==> config.mk <==
export PLATFORM = asap7
export DESIGN_NAME = imsic_msi_rx_flat
export DESIGN_NICKNAME = d
export VERILOG_FILES = /design/src/rtl/imsic_msi_rx_if.sv /design/src/rtl/imsic_msi_rx.sv /design/src/flat_wrapper.sv
export SDC_FILE = /design/constraint.sdc
export NUM_CORES = 1
export LEC_CHECK = 0
export BUFFER_PORTS_ARGS = -buffer_cell BUFx2_ASAP7_75t_R
export CAP_MARGIN = 10
export CORE_ASPECT_RATIO = 0.7
export CORE_UTILIZATION = 59
export CORNER = WC
export CTS_BUF_LIST = BUFx16f_ASAP7_75t_R
export CTS_CLUSTER_DIAMETER = 8
export DETAILED_ROUTE_END_ITERATION = 10
export HOLD_SLACK_MARGIN = 10.0
export PLACE_DENSITY = 0.82
export SYNTH_ARGS = -nofsm -noshare
export SYNTH_HDL_FRONTEND = slang
export SYNTH_SLANG_ARGS = --single-unit
==> constraint.sdc <==
# times in ps, capacitances in fF
create_clock -name clk -period 660 [get_ports clk]
set_input_delay 198 -clock clk [delete_from_list [all_inputs] [get_ports clk]]
set_output_delay 198 -clock clk [all_outputs]
set_load 3 [all_outputs]
==> src/rtl/imsic_msi_rx_if.sv <==
// ---------------------------------------------------------------------------
// imsic_msi_rx_if
// MSI info bus between the IMSIC register map (MMIO clock) and the per-hart
// CSR-domain receiver. The register map drives it; the receiver samples it.
//
// Signals
//   msi_info      INFO_W  {hart, file, id}, id at LSBs; held stable by the
//                         source while a message is in flight
//   msi_info_vld  1       level, high for >= 2 receiver clk periods per message
//
// Modports
//   master  register-map side (drives the bus)
//   slave   receiver side (samples the bus)
// ---------------------------------------------------------------------------
interface imsic_msi_rx_if #(
    parameter int INFO_W = 14
);
    logic [INFO_W-1:0] msi_info;
    logic              msi_info_vld;

    modport master (output msi_info, output msi_info_vld);
    modport slave  (input  msi_info, input  msi_info_vld);
endinterface

==> src/rtl/imsic_msi_rx.sv <==
// ---------------------------------------------------------------------------
// imsic_msi_rx
// CSR-clock-domain receiver for the IMSIC MSI info bus. Synchronises the
// asynchronous valid level, captures the info word once per message, filters
// it against this hart and sets the pending bit of the addressed interrupt
// file. The CSR/topei logic reads o_eip and clears bits on claim.
//
// Ports
//   clk           in   CSR clock
//   rstn          in   asynchronous active-low reset
//   hart_id       in   static index of this hart
//   i_msi         in   MSI info bus (slave modport of imsic_msi_rx_if)
//   clr_vld       in   claim: clear one pending bit this cycle
//   clr_file      in   file of the bit to clear
//   clr_id        in   identity of the bit to clear
//   o_eip         out  pending bits, file f id i at bit f*NR_SRC+i
//   o_setip_we    out  one-cycle pulse per accepted message
//   o_setip_file  out  file of the last accepted message
//   o_setip_id    out  identity of the last accepted message
//   o_drop_cnt    out  saturating count of rejected messages
// ---------------------------------------------------------------------------
module imsic_msi_rx #(
    parameter int NR_SRC_WIDTH    = 5,
    parameter int INTP_FILE_WIDTH = 3,
    parameter int NR_HARTS_WIDTH  = 6,
    parameter int NR_INTP_FILES   = 7
) (
    input  logic                                         clk,
    input  logic                                         rstn,
    input  logic [NR_HARTS_WIDTH-1:0]                    hart_id,
    imsic_msi_rx_if.slave                                i_msi,
    input  logic                                         clr_vld,
    input  logic [INTP_FILE_WIDTH-1:0]                   clr_file,
    input  logic [NR_SRC_WIDTH-1:0]                      clr_id,
    output logic [NR_INTP_FILES*(2**NR_SRC_WIDTH)-1:0]   o_eip,
    output logic                                         o_setip_we,
    output logic [INTP_FILE_WIDTH-1:0]                   o_setip_file,
    output logic [NR_SRC_WIDTH-1:0]                      o_setip_id,
    output logic [7:0]                                   o_drop_cnt
);
    localparam int NR_SRC = 2**NR_SRC_WIDTH;
    localparam int INFO_W = NR_HARTS_WIDTH + INTP_FILE_WIDTH + NR_SRC_WIDTH;
    localparam int EIP_W  = NR_INTP_FILES * NR_SRC;
    // One extra bit so the file-range compare cannot wrap.
    localparam logic [INTP_FILE_WIDTH:0] FILES_LIM = (INTP_FILE_WIDTH+1)'(NR_INTP_FILES);

    logic                       r_vld_s1;
    logic                       r_vld_s2;
    logic                       r_vld_s3;
    logic [INFO_W-1:0]          r_info_q;
    logic                       r_cap_vld;
    logic                       r_setip_we;
    logic [INTP_FILE_WIDTH-1:0] r_setip_file;
    logic [NR_SRC_WIDTH-1:0]    r_setip_id;
    logic [7:0]                 r_drop_cnt;
    logic [EIP_W-1:0]           r_eip;

    logic                       w_rise;
    logic [NR_HARTS_WIDTH-1:0]  w_info_hart;
    logic [INTP_FILE_WIDTH-1:0] w_info_file;
    logic [NR_SRC_WIDTH-1:0]    w_info_id;
    logic                       w_accept;
    logic [EIP_W-1:0]           w_eip_next;

    // Rising edge of the synchronised valid marks exactly one message.
    assign w_rise      = r_vld_s2 & ~r_vld_s3;

    assign w_info_hart = r_info_q[INFO_W-1 -: NR_HARTS_WIDTH];
    assign w_info_file = r_info_q[NR_SRC_WIDTH +: INTP_FILE_WIDTH];
    assign w_info_id   = r_info_q[NR_SRC_WIDTH-1:0];
    assign w_accept    = (w_info_hart == hart_id)
                       & ({1'b0, w_info_file} < FILES_LIM)
                       & (w_info_id != '0);

    always_ff @(posedge clk or negedge rstn) begin
        if (!rstn) begin
            r_vld_s1     <= 1'b0;
            r_vld_s2     <= 1'b0;
            r_vld_s3     <= 1'b0;
            r_info_q     <= '0;
            r_cap_vld    <= 1'b0;
            r_setip_we   <= 1'b0;
            r_setip_file <= '0;
            r_setip_id   <= '0;
            r_drop_cnt   <= 8'd0;
            r_eip        <= '0;
        end else begin
            r_vld_s1  <= i_msi.msi_info_vld;
            r_vld_s2  <= r_vld_s1;
            r_vld_s3  <= r_vld_s2;
            // The multi-bit info word is only sampled here: the source keeps it
            // stable well past the valid rise, so it is settled by now.
            if (w_rise) begin
                r_info_q <= i_msi.msi_info;
            end
            r_cap_vld  <= w_rise;

            r_setip_we <= r_cap_vld & w_accept;
            if (r_cap_vld & w_accept) begin
                r_setip_file <= w_info_file;
                r_setip_id   <= w_info_id;
            end
            if (r_cap_vld & ~w_accept & (r_drop_cnt != 8'hFF)) begin
                r_drop_cnt <= r_drop_cnt + 8'd1;
            end

            r_eip <= w_eip_next;
        end
    end

    // Per-bit pending update. A set and a clear of the same bit in one cycle
    // keeps the bit set so a fresh message is never lost to a stale claim.
    // Clears aimed at a non-existent file or at identity 0 match no bit.
    genvar gi;
    generate
        for (gi = 0; gi < EIP_W; gi++) begin : g_eip
            localparam int FILE_IDX = gi / NR_SRC;
            localparam int ID_IDX   = gi % NR_SRC;
            logic w_set;
            logic w_clr;
            assign w_set = r_setip_we
                         & (r_setip_file == INTP_FILE_WIDTH'(FILE_IDX))
                         & (r_setip_id   == NR_SRC_WIDTH'(ID_IDX));
            assign w_clr = clr_vld
                         & (clr_file == INTP_FILE_WIDTH'(FILE_IDX))
                         & (clr_id   == NR_SRC_WIDTH'(ID_IDX))
                         & (clr_id   != '0);
            assign w_eip_next[gi] = w_set | (r_eip[gi] & ~w_clr);
        end
    endgenerate

    assign o_eip        = r_eip;
    assign o_setip_we   = r_setip_we;
    assign o_setip_file = r_setip_file;
    assign o_setip_id   = r_setip_id;
    assign o_drop_cnt   = r_drop_cnt;

endmodule

==> src/flat_wrapper.sv <==
// flat-port wrapper written by rule: the top's interface ports become plain ports
module imsic_msi_rx_flat 
#(
    parameter int NR_SRC_WIDTH    = 5,
    parameter int INTP_FILE_WIDTH = 3,
    parameter int NR_HARTS_WIDTH  = 6,
    parameter int NR_INTP_FILES   = 7
)
  (clk, rstn, hart_id, clr_vld, clr_file, clr_id, o_eip, o_setip_we, o_setip_file, o_setip_id, o_drop_cnt, i_msi_msi_info, i_msi_msi_info_vld);
  imsic_msi_rx_if #(.INFO_W(((6) + (3) + (5)))) i_msi_i ();
  input  logic clk;
  input  logic rstn;
  input  logic [NR_HARTS_WIDTH-1:0] hart_id;
  input  logic clr_vld;
  input  logic [INTP_FILE_WIDTH-1:0] clr_file;
  input  logic [NR_SRC_WIDTH-1:0] clr_id;
  output logic [NR_INTP_FILES*(2**NR_SRC_WIDTH)-1:0] o_eip;
  output logic o_setip_we;
  output logic [INTP_FILE_WIDTH-1:0] o_setip_file;
  output logic [NR_SRC_WIDTH-1:0] o_setip_id;
  output logic [7:0] o_drop_cnt;
  input wire logic [$bits(i_msi_i.msi_info)-1:0] i_msi_msi_info;
  input wire logic [$bits(i_msi_i.msi_info_vld)-1:0] i_msi_msi_info_vld;
  assign i_msi_i.msi_info = i_msi_msi_info;
  assign i_msi_i.msi_info_vld = i_msi_msi_info_vld;
  imsic_msi_rx #(.NR_SRC_WIDTH(NR_SRC_WIDTH), .INTP_FILE_WIDTH(INTP_FILE_WIDTH), .NR_HARTS_WIDTH(NR_HARTS_WIDTH), .NR_INTP_FILES(NR_INTP_FILES)) u_core (.clk(clk), .rstn(rstn), .hart_id(hart_id), .i_msi(i_msi_i), .clr_vld(clr_vld), .clr_file(clr_file), .clr_id(clr_id), .o_eip(o_eip), .o_setip_we(o_setip_we), .o_setip_file(o_setip_file), .o_setip_id(o_setip_id), .o_drop_cnt(o_drop_cnt));
endmodule
==> flow_metrics.py, run 1 <==
metrics = {
    "status": {
        "status": "finished clean",
    },
    "route": {
        "vias": 14133,
        "wire_per_inst_um": 2.62,
        "drtIter0Drc": 437,
        "dr.pass1.iters": 5,
        "drc": 0,
        "via_per_inst": 7.73,
        "ant_nets": 0,
        "wl_mm": 4.80,
    },
    "finish": {
        "syn_to_final_growth_pct": 19.8,
        "diodes": 0,
        "finish.utilization": 0.726,
        "finalNonFillerCells": 1829,
        "layout.nets": 1747,
        "seq_area_um2": 98.2,
        "drive_above_1_share": 0.213,
        "fillers": 1549,
        "multiInputGateArea_um2": 63.8,
    },
    "critical_path": {
        "crit_arrival_ps": 374,
        "cpLargestDelayFamily": "flip-flops",
        "reg2reg_slack_ps": 198,
        "cp-end-kind": "output port",
        "critPathLaunchType": "register",
        "crit_chain": "INVx2 > BUFx2",
        "ff2ff_path_depth": 4,
        "critical_path.max_stage_delay_ps": 174,
        "critPathSlowestCell": "DFFASRHQNx1",
        "cp_num_buf_inv": 2,
        "reg2reg_to": "u_core.o_setip_file[1]",
        "crit_fanout": 15,
        "critPathKind": "reg -> out",
        "crit_start": "u_core.o_setip_id[0]",
        "worstPathRequired_ps": 462,
        "r2r_start": "u_core.r_info_q[0]",
    },
    "floorplanning": {
        "start_util": 0.606,
        "die_h_um": 16.6,
        "die_w_um": 22.9,
        "fp.dieArea_um2": 381,
        "row_count": 53,
        "io_pins": 273,
        "core_area_um2": 298,
    },
    "yosys": {
        "synth_seq_cells": 259,
        "yosysWarnings": 1,
        "synth_top_area_share": 0.543,
        "synth_cell_types": 27,
        "ys_seq_area_frac": 0.543,
        "synth_ff_type": "DFFASRHQNx1",
        "yosysTopAreaCell": "DFFASRHQNx1",
        "async_flop_share": 1.00,
        "postSynthCellCount": 1232,
        "synth_area_um2": 181,
        "synth.area.top_cells": "DFFASRHQNx1 54%, OAI21x1 15%, AO21x1 11%",
        "avgSynthCellArea_um2": 0.147,
    },
    "grt": {
        "grt-ovfl-total": 0,
        "grt_max_degree": 86,
        "track_usage": 0.148,
        "grt_pass1_vias": 12523,
        "grt_first_pass_wirelength_mm": 7.20,
    },
    "sta": {
        "hold_viol_final": 0,
        "rsz0062_at_grt": "no",
        "tightest_slew_ps": 233,
        "fin_skew_ps": 9.26,
        "fmax_mhz": 1750,
        "fin_crit_ps": 572,
        "setup_tns_ps": 0,
        "setup_viol_count_final": 0,
        "maxSlewViolCount": 0,
        "period_share": 0.867,
        "maxSlewHeadroom": 0.273,
    },
    "placed_design": {
        "gp_congestion": 0.575,
        "dp_hpwl_mm": 3.44,
        "dpl.cell_count": 1804,
        "portBuffers": 272,
    },
    "clock_network": {
        "path_clk_slew_ps": 28,
        "htreeDepth": 1,
        "postCtsSetupRepairBufs": 0,
        "hold_buffers": 0,
        "cts-root-buf": "BUFx16f",
        "cts_tree": "built",
        "clockBufferDepth": 3,
        "cts_resized": 0,
        "cts.sink_count": 259,
        "cts_buffers": 15,
        "clk_latency_ps": 97,
    },
    "job": {
        "max-cap-violations": 0,
    },
    "power_and_ir_drop": {
        "leakagePower_uw": 2.07,
        "peakVddDrop_mv": 2.11,
        "p_per_area_nw_per_um2": 4070,
        "fin_total_pwr_uw": 881,
    },
    "hold_path": {
        "hold-path-cell-count": 1,
        "holdCritStartpoint": "u_core.r_vld_s1",
        "hold_end": "u_core.r_vld_s2",
        "hold_path_class": "reg -> reg",
    },
}
-- synthesized netlist by cell type (4+ instances only) --
cell type    count
NOR2x1          16
BUFx2           81
AND5x1          13
XNOR2x2          4
OA211x2          6
AND3x1          11
INVx2            5
NAND2x1         14
XNOR2x1          6
AO21x1         229
DFFASRHQNx1    259
OA21x2          13
OAI21x1        228
AND4x1          20
OR5x1            6
INVx1          249
OR4x1           27
AOI21x1         10
OR3x1            6
BUFx3           16
-- worst register-to-register path, stage by stage, from the launching register on --
cell and delay, ps:
DFFASRHQNx1 107, AND5x1 72, OR4x1 119, NOR2x2 97
AOI21x1 33
-- per-layer routing --
layer  track usage  routed length [um]  vias up
M4          0.0483                 839      217
M1               -                   -     4711
M7               0                   0        -
M3           0.283                2240     1564
M5          0.0323                 191        4
M2           0.369                1520     7637
M6               0                   1        0
-- state kept, by name, indices dropped and copies added, names as in the netlist --
signal               cells
u_core.o_eip           224
u_core.r_info_q         14
u_core.o_drop_cnt        8
u_core.o_setip_id        5
u_core.o_setip_file      3
u_core.o_setip_we        1
u_core.r_cap_vld         1
u_core.r_vld_s1          1
u_core.r_vld_s2          1
u_core.r_vld_s3          1
-- worst max-delay path by stage --
stage	endpoint	slack (ps)	cells past startpoint
floorplan	u_core.o_drop_cnt[6]	201	6
global placement	u_core.o_drop_cnt[2]	111	5
detailed placement	u_core.o_drop_cnt[2]	107	5
CTS	o_setip_id[0]	95	2
global route	o_setip_id[0]	84	2
finish	o_setip_id[0]	88	2
-- kinds of logic after synthesis --
logic type	count (synthesis)	synth area share
simple gates	123	0.0679
other cells	1	0.000242
compound gates	486	0.276
xor+xnor	10	0.00936
buf+inv	353	0.104
flops	259	0.543
-- through the flow --
stage	setup WS (ps)	hold WS [ps]	area, um2
after floorplan	201	67.2	192
after global placement	111	68.1	210
after detailed placement	107	70.1	210
after CTS	95.3	69.7	217
after global routing	83.5	72.3	217
final	87.8	68.6	217
-- cell type report --
type                       instances  share of cell area
inverter                         254              0.0516
sequential                       259               0.453
multi-input combinational        619               0.295
timing repair buffer             307               0.105
clock inverter                    10             0.00660
tap                              106              0.0143
tie                              259              0.0523
clock buffer                      15              0.0222
-- power breakdown --
group | leakage (uW) | total (uW) | switching, uW | internal (uW)
Clock | 0.118 | 259 | 130 | 128
Sequential | 0.753 | 403 | 30.3 | 372
Combinational | 1.20 | 220 | 136 | 82.8
Total | 2.07 | 881 | 296 | 583
-- layout by cell type, fill, tap and decap left out --
cell type       n
OA21x2         13
DFFASRHQNx1   259
INVx3           2
BUFx5           1
NOR3x1          3
INVx1         249
INVx4           1
AOI21x1        10
AND3x1         11
BUFx2         300
NAND2x1        14
XNOR2x2         4
XNOR2x1         6
TIEHIx1       259
BUFx6f          3
NOR2x2          1
OR3x1           6
OAI21x1       228
BUFx3           2
CKINVDCx5p33    3
OR4x1          27
NOR2x1         16
BUFx16f        15
OR2x2           3
OA211x2         6
AND5x1         13
AO21x1        229
AND2x2          3
BUFx8           1
OR5x1           6
INVx2           9
AND4x1         20
(Power assumes the default switching activity.)
==> run 2: changes to the inputs <==
--- a/config.mk
+++ b/config.mk
@@ -15,6 +15,7 @@
 export DETAILED_ROUTE_END_ITERATION = 10
 export HOLD_SLACK_MARGIN = 10.0
 export PLACE_DENSITY = 0.82
+export REMOVE_ABC_BUFFERS = 1
 export SYNTH_ARGS = -nofsm -noshare
 export SYNTH_HDL_FRONTEND = slang
 export SYNTH_SLANG_ARGS = --single-unit
==> flow_metrics.py, run 2 (synthesis gave the netlist of run 1 again) <==
metrics = {
    "status": {
        "status": "finished clean",
    },
    "finish": {
        "diodes": 0,
        "finish.instance_area_um2": 216,
        "largest_reg_flops": 224,
        "layout_commonest_cell": "BUFx2",
        "drive_above_1_share": 0.207,
        "syn_to_final_growth_pct": 19.2,
        "layout.nets": 1738,
        "finalNonFillerCells": 1819,
        "layout_common_cells": "282 x BUFx2, 259 x DFFASRHQNx1, 259 x TIEHIx1, 251 x INVx1, 229 x AO21x1",
    },
    "placed_design": {
        "portBuffers": 272,
        "dpl_cell_area_um2": 210,
        "dp_hpwl_mm": 3.39,
        "gp_congestion": 0.585,
        "dp_slack_ps": 109,
        "dpl.cell_count": 1795,
    },
    "hold_path": {
        "hold_end": "u_core.r_vld_s2",
        "hold_path_class": "reg -> reg",
        "hold-path-cell-count": 1,
        "holdCritStartpoint": "u_core.r_vld_s1",
    },
    "critical_path": {
        "critPathKind": "reg -> out",
        "r2r_start": "u_core.o_setip_file[1]",
        "crit_chain": "INVx2 > BUFx2",
        "crit_fanout": 15,
        "critPathSlowestCell": "DFFASRHQNx1",
        "cp-end-kind": "output port",
        "worstPathRequired_ps": 462,
        "critical_path.max_stage_delay_ps": 179,
        "reg2reg_to": "u_core.o_eip[55]",
        "reg2reg_slack_ps": 185,
        "ff2ff_path_depth": 4,
        "critPathLaunchType": "register",
        "crit_arrival_ps": 387,
    },
    "route": {
        "wl_m2_mm": 1.47,
        "wl_mm": 4.84,
        "wire_per_inst_um": 2.66,
        "wl_m3_mm": 2.28,
        "via_per_inst": 7.85,
        "wl_m4_um": 887,
        "top_layer": "M5",
        "drc": 0,
        "dr.pass1.iters": 4,
        "ant_nets": 0,
        "drtIter0Drc": 528,
        "vias": 14273,
    },
    "clock_network": {
        "htreeDepth": 1,
        "cts.sink_count": 259,
        "postCtsSetupRepairBufs": 0,
        "cts_tree": "built",
        "path_clk_slew_ps": 26,
        "clockBufferDepth": 3,
        "hold_buffers": 0,
        "cts-root-buf": "BUFx16f",
        "cts_resized": 0,
        "clk_latency_ps": 96,
        "cts_buffers": 15,
    },
    "job": {
        "max-cap-violations": 0,
    },
    "floorplanning": {
        "start_util": 0.606,
        "die_h_um": 16.6,
        "row_count": 53,
        "die_w_um": 22.9,
        "core_area_um2": 298,
        "io_pins": 273,
        "fp.dieArea_um2": 381,
    },
    "sta": {
        "tightest_slew_ps": 244,
        "fmax_mhz": 1710,
        "rsz0062_at_grt": "no",
        "period_share": 0.886,
        "setup_slack_ps": 75.4,
        "maxSlewViolCount": 0,
        "fin_crit_ps": 585,
        "fin_skew_ps": 9.61,
        "maxSlewHeadroom": 0.236,
        "setup_viol_count_final": 0,
        "hold_viol_final": 0,
        "setup_tns_ps": 0,
        "hold_slack_ps": 68.0,
    },
    "grt": {
        "grt_pass1_vias": 12543,
        "track_usage": 0.149,
        "grt_first_pass_wirelength_mm": 7.22,
        "grt-ovfl-total": 0,
        "grt_max_degree": 72,
    },
    "power_and_ir_drop": {
        "p_per_area_nw_per_um2": 4080,
        "peakVddDrop_mv": 1.86,
        "leakagePower_uw": 2.06,
    },
}
run 2: cell types whose count changed in the layout (fill, tap and decap cells not counted), sizes merged:
| cell | change |
|---|---|
| CKINVDC | -2 |
| BUF | -9 |
| INV | +1 |
run 2: worst max-delay path by stage:
stage / from / slack, ps / end
floorplan: hart_id[4] / 166 / u_core.o_drop_cnt[2]
global placement: hart_id[4] / 113 / u_core.o_drop_cnt[4]
detailed placement: hart_id[4] / 109 / u_core.o_drop_cnt[4]
CTS: u_core.o_setip_id[0] / 84 / o_setip_id[0]
global route: u_core.o_setip_id[0] / 69 / o_setip_id[0]
finish: u_core.o_setip_id[0] / 75 / o_setip_id[0]
run 2: critical path, delay by kind of cell, from the launching register on:
kind                   cells  cell delay, ps
flip-flops                 1             179
buffers and inverters      2             105
run 2: through the flow:
stage	power, uW	utilization
after floorplan	553	-
after global placement	625	0.704
after detailed placement	629	0.704
after CTS	876	0.723
after global routing	899	0.723
final	879	0.723
run 2: final cells by class:
class	instances	area, um2
fillers	1539	82.8
inverters	254	11.2
flip-flops and latches	259	98.2
repair buffers	298	22.3
clock buffers	15	4.81
clock inverters	9	0.860
well taps	106	3.09
multi-input cells	619	63.8
tie cells	259	11.3
run 2: report_power, final:
part	leakage, uW	internal (uW)	switching (uW)
Clock	0.116	128	127
Combinational	1.19	82.8	135
Sequential	0.753	372	33.2
run 2: per-layer routing:
metal,up-vias,GRT usage
M1,4689,-
M2,7661,0.370
M3,1702,0.291
M4,221,0.0392
M5,0,0.0369
M6,0,0
M7,-,0
==> run 3: changes to the inputs <==
--- a/config.mk
+++ b/config.mk
@@ -7,14 +7,16 @@
 export LEC_CHECK = 0
 export BUFFER_PORTS_ARGS = -buffer_cell BUFx2_ASAP7_75t_R
 export CAP_MARGIN = 10
+export CELL_PAD_IN_SITES_DETAIL_PLACEMENT = 2
+export CELL_PAD_IN_SITES_GLOBAL_PLACEMENT = 2
 export CORE_ASPECT_RATIO = 0.7
-export CORE_UTILIZATION = 59
+export CORE_UTILIZATION = 34
 export CORNER = WC
 export CTS_BUF_LIST = BUFx16f_ASAP7_75t_R
 export CTS_CLUSTER_DIAMETER = 8
 export DETAILED_ROUTE_END_ITERATION = 10
 export HOLD_SLACK_MARGIN = 10.0
-export PLACE_DENSITY = 0.82
+export PLACE_DENSITY = 0.73
 export REMOVE_ABC_BUFFERS = 1
 export SYNTH_ARGS = -nofsm -noshare
 export SYNTH_HDL_FRONTEND = slang
==> constraint.sdc (replaced) <==
# times in ps, capacitances in fF
create_clock -name clk -period 660 [get_ports clk]
set_input_delay 198 -clock clk [delete_from_list [all_inputs] [get_ports clk]]
set_output_delay 198 -clock clk [all_outputs]
set_load 1 [all_outputs]
==> flow_metrics.py, run 3 (synthesis gave the netlist of run 1 again) <==
metrics = {
    "status": {
        "status": "finished clean",
    },
    "floorplanning": {
        "die_w_um": 29.6,
        "io_pins": 273,
        "row_count": 71,
        "fp.dieArea_um2": 629,
        "core_area_um2": 527,
        "die_h_um": 21.3,
        "start_util": 0.343,
    },
    "route": {
        "dr.pass1.iters": 4,
        "wire_per_inst_um": 3.13,
        "drtIter0Drc": 294,
        "vias": 14191,
        "wl_m4_um": 466,
        "ant_nets": 0,
        "wl_mm": 5.96,
        "via_per_inst": 7.45,
        "drc": 0,
        "wl_m2_mm": 2.41,
        "wl_m3_mm": 2.86,
    },
    "finish": {
        "largest_reg_flops": 224,
        "layout_commonest_cell": "BUFx2",
        "fillers": 3280,
        "drive_above_1_share": 0.215,
        "finish.instance_area_um2": 221,
        "diodes": 0,
        "layout_common_cells": "284 x BUFx2, 259 x DFFASRHQNx1, 259 x TIEHIx1, 249 x INVx1, 229 x AO21x1",
        "syn_to_final_growth_pct": 22.5,
        "layout.nets": 1747,
    },
    "clock_network": {
        "clockBufferDepth": 3,
        "cts_tree": "built",
        "cts_buffers": 20,
        "cts.sink_count": 259,
        "htreeDepth": 1,
        "cts-root-buf": "BUFx16f",
        "postCtsSetupRepairBufs": 0,
        "path_clk_slew_ps": 21,
        "cts_resized": 0,
        "clk_latency_ps": 101,
        "hold_buffers": 0,
    },
    "grt": {
        "grt_pass1_vias": 13192,
        "grt_max_degree": 64,
        "grt-ovfl-total": 0,
        "track_usage": 0.111,
        "grt_first_pass_wirelength_mm": 8.53,
    },
    "critical_path": {
        "ff2ff_path_depth": 4,
        "critPathLaunchType": "register",
        "r2r_start": "u_core.o_setip_file[0]",
        "critPathSlowestCell": "DFFASRHQNx1",
        "critical_path.max_stage_delay_ps": 160,
        "critPathKind": "reg -> out",
        "crit_fanout": 11,
        "crit_arrival_ps": 403,
        "reg2reg_to": "u_core.o_eip[17]",
        "worstPathRequired_ps": 462,
        "crit_chain": "INVx2 > BUFx2",
        "cpLargestDelayFamily": "flip-flops",
        "reg2reg_slack_ps": 182,
        "cp-end-kind": "output port",
        "cp_num_buf_inv": 2,
    },
    "sta": {
        "hold_viol_final": 0,
        "setup_tns_ps": 0,
        "rsz0062_at_grt": "no",
        "period_share": 0.910,
        "fin_crit_ps": 601,
        "maxSlewHeadroom": 0.175,
        "tightest_slew_ps": 264,
        "setup_viol_count_final": 0,
        "maxSlewViolCount": 0,
        "fmax_mhz": 1670,
        "fin_skew_ps": 8.95,
    },
    "power_and_ir_drop": {
        "peakVddDrop_mv": 2.52,
        "p_per_area_nw_per_um2": 4220,
        "intPower_uw": 636,
        "swShare": 0.318,
        "power_switching_uw": 297,
        "power_frac_comb": 0.209,
        "p_seq_frac": 0.435,
        "leakagePower_uw": 2.13,
        "p_clk_frac": 0.356,
    },
    "hold_path": {
        "hold_path_class": "reg -> reg",
        "hold_end": "u_core.r_vld_s2",
        "holdCritStartpoint": "u_core.r_vld_s1",
        "hold-path-cell-count": 1,
    },
    "placed_design": {
        "dpl_cell_area_um2": 212,
        "dp_hpwl_mm": 4.17,
        "portBuffers": 272,
        "gp_congestion": 0.555,
    },
    "job": {
        "max-cap-violations": 0,
    },
}
## run 3: stage by stage
step	utilization	setup WS (ps)	cells	hold slack, ps	total power, uW
after floorplan	-	166	1391	67.2	527
after global placement	0.403	108	1871	69.3	605
after detailed placement	0.403	104	1871	71.5	609
after CTS	0.420	59.9	1905	71.6	938
after global routing	0.420	50.2	1905	73.3	964
final	0.420	59.5	1905	70.4	935
## run 3: power by group through the flow
stage | clock network [uW] | logic, uW | registers, uW
2_1_floorplan | 0 | 119 | 408
3_3_place_gp | 0 | 193 | 412
3_5_place_dp | 0 | 196 | 413
4_1_cts | 335 | 196 | 407
5_1_grt | 348 | 207 | 409
6_report | 333 | 195 | 407
## run 3: final cells by class
cell class / instances / area, um2 / area share
flip-flops and latches: 259 / 98.2 / 0.443
multi-input cells: 619 / 63.8 / 0.288
repair buffers: 302 / 22.8 / 0.103
tie cells: 259 / 11.3 / 0.0512
inverters: 254 / 11.2 / 0.0505
clock buffers: 21 / 6.74 / 0.0304
well taps: 178 / 5.19 / 0.0234
clock inverters: 13 / 2.17 / 0.00981
## run 3: layer usage
layer / share of wire / vias up / global-route usage
M7: 0 / - / 0
M6: 0 / 0 / 0
M5: 0.038 / 2 / 0.0241
M4: 0.078 / 211 / 0.0255
M3: 0.48 / 882 / 0.224
M2: 0.40 / 8383 / 0.272
M1: - / 4713 / -
## run 3: worst max path at each step
| stage | start | endpoint | depth (start not counted) |
|---|---|---|---|
| global placement | hart_id[4] | u_core.o_drop_cnt[4] | 5 |
| detailed placement | hart_id[4] | u_core.o_drop_cnt[4] | 5 |
| global route | u_core.o_setip_id[3] | o_setip_id[3] | 2 |
| CTS | u_core.o_setip_id[3] | o_setip_id[3] | 2 |
| finish | u_core.o_setip_id[3] | o_setip_id[3] | 2 |
| floorplan | hart_id[4] | u_core.o_drop_cnt[2] | 4 |
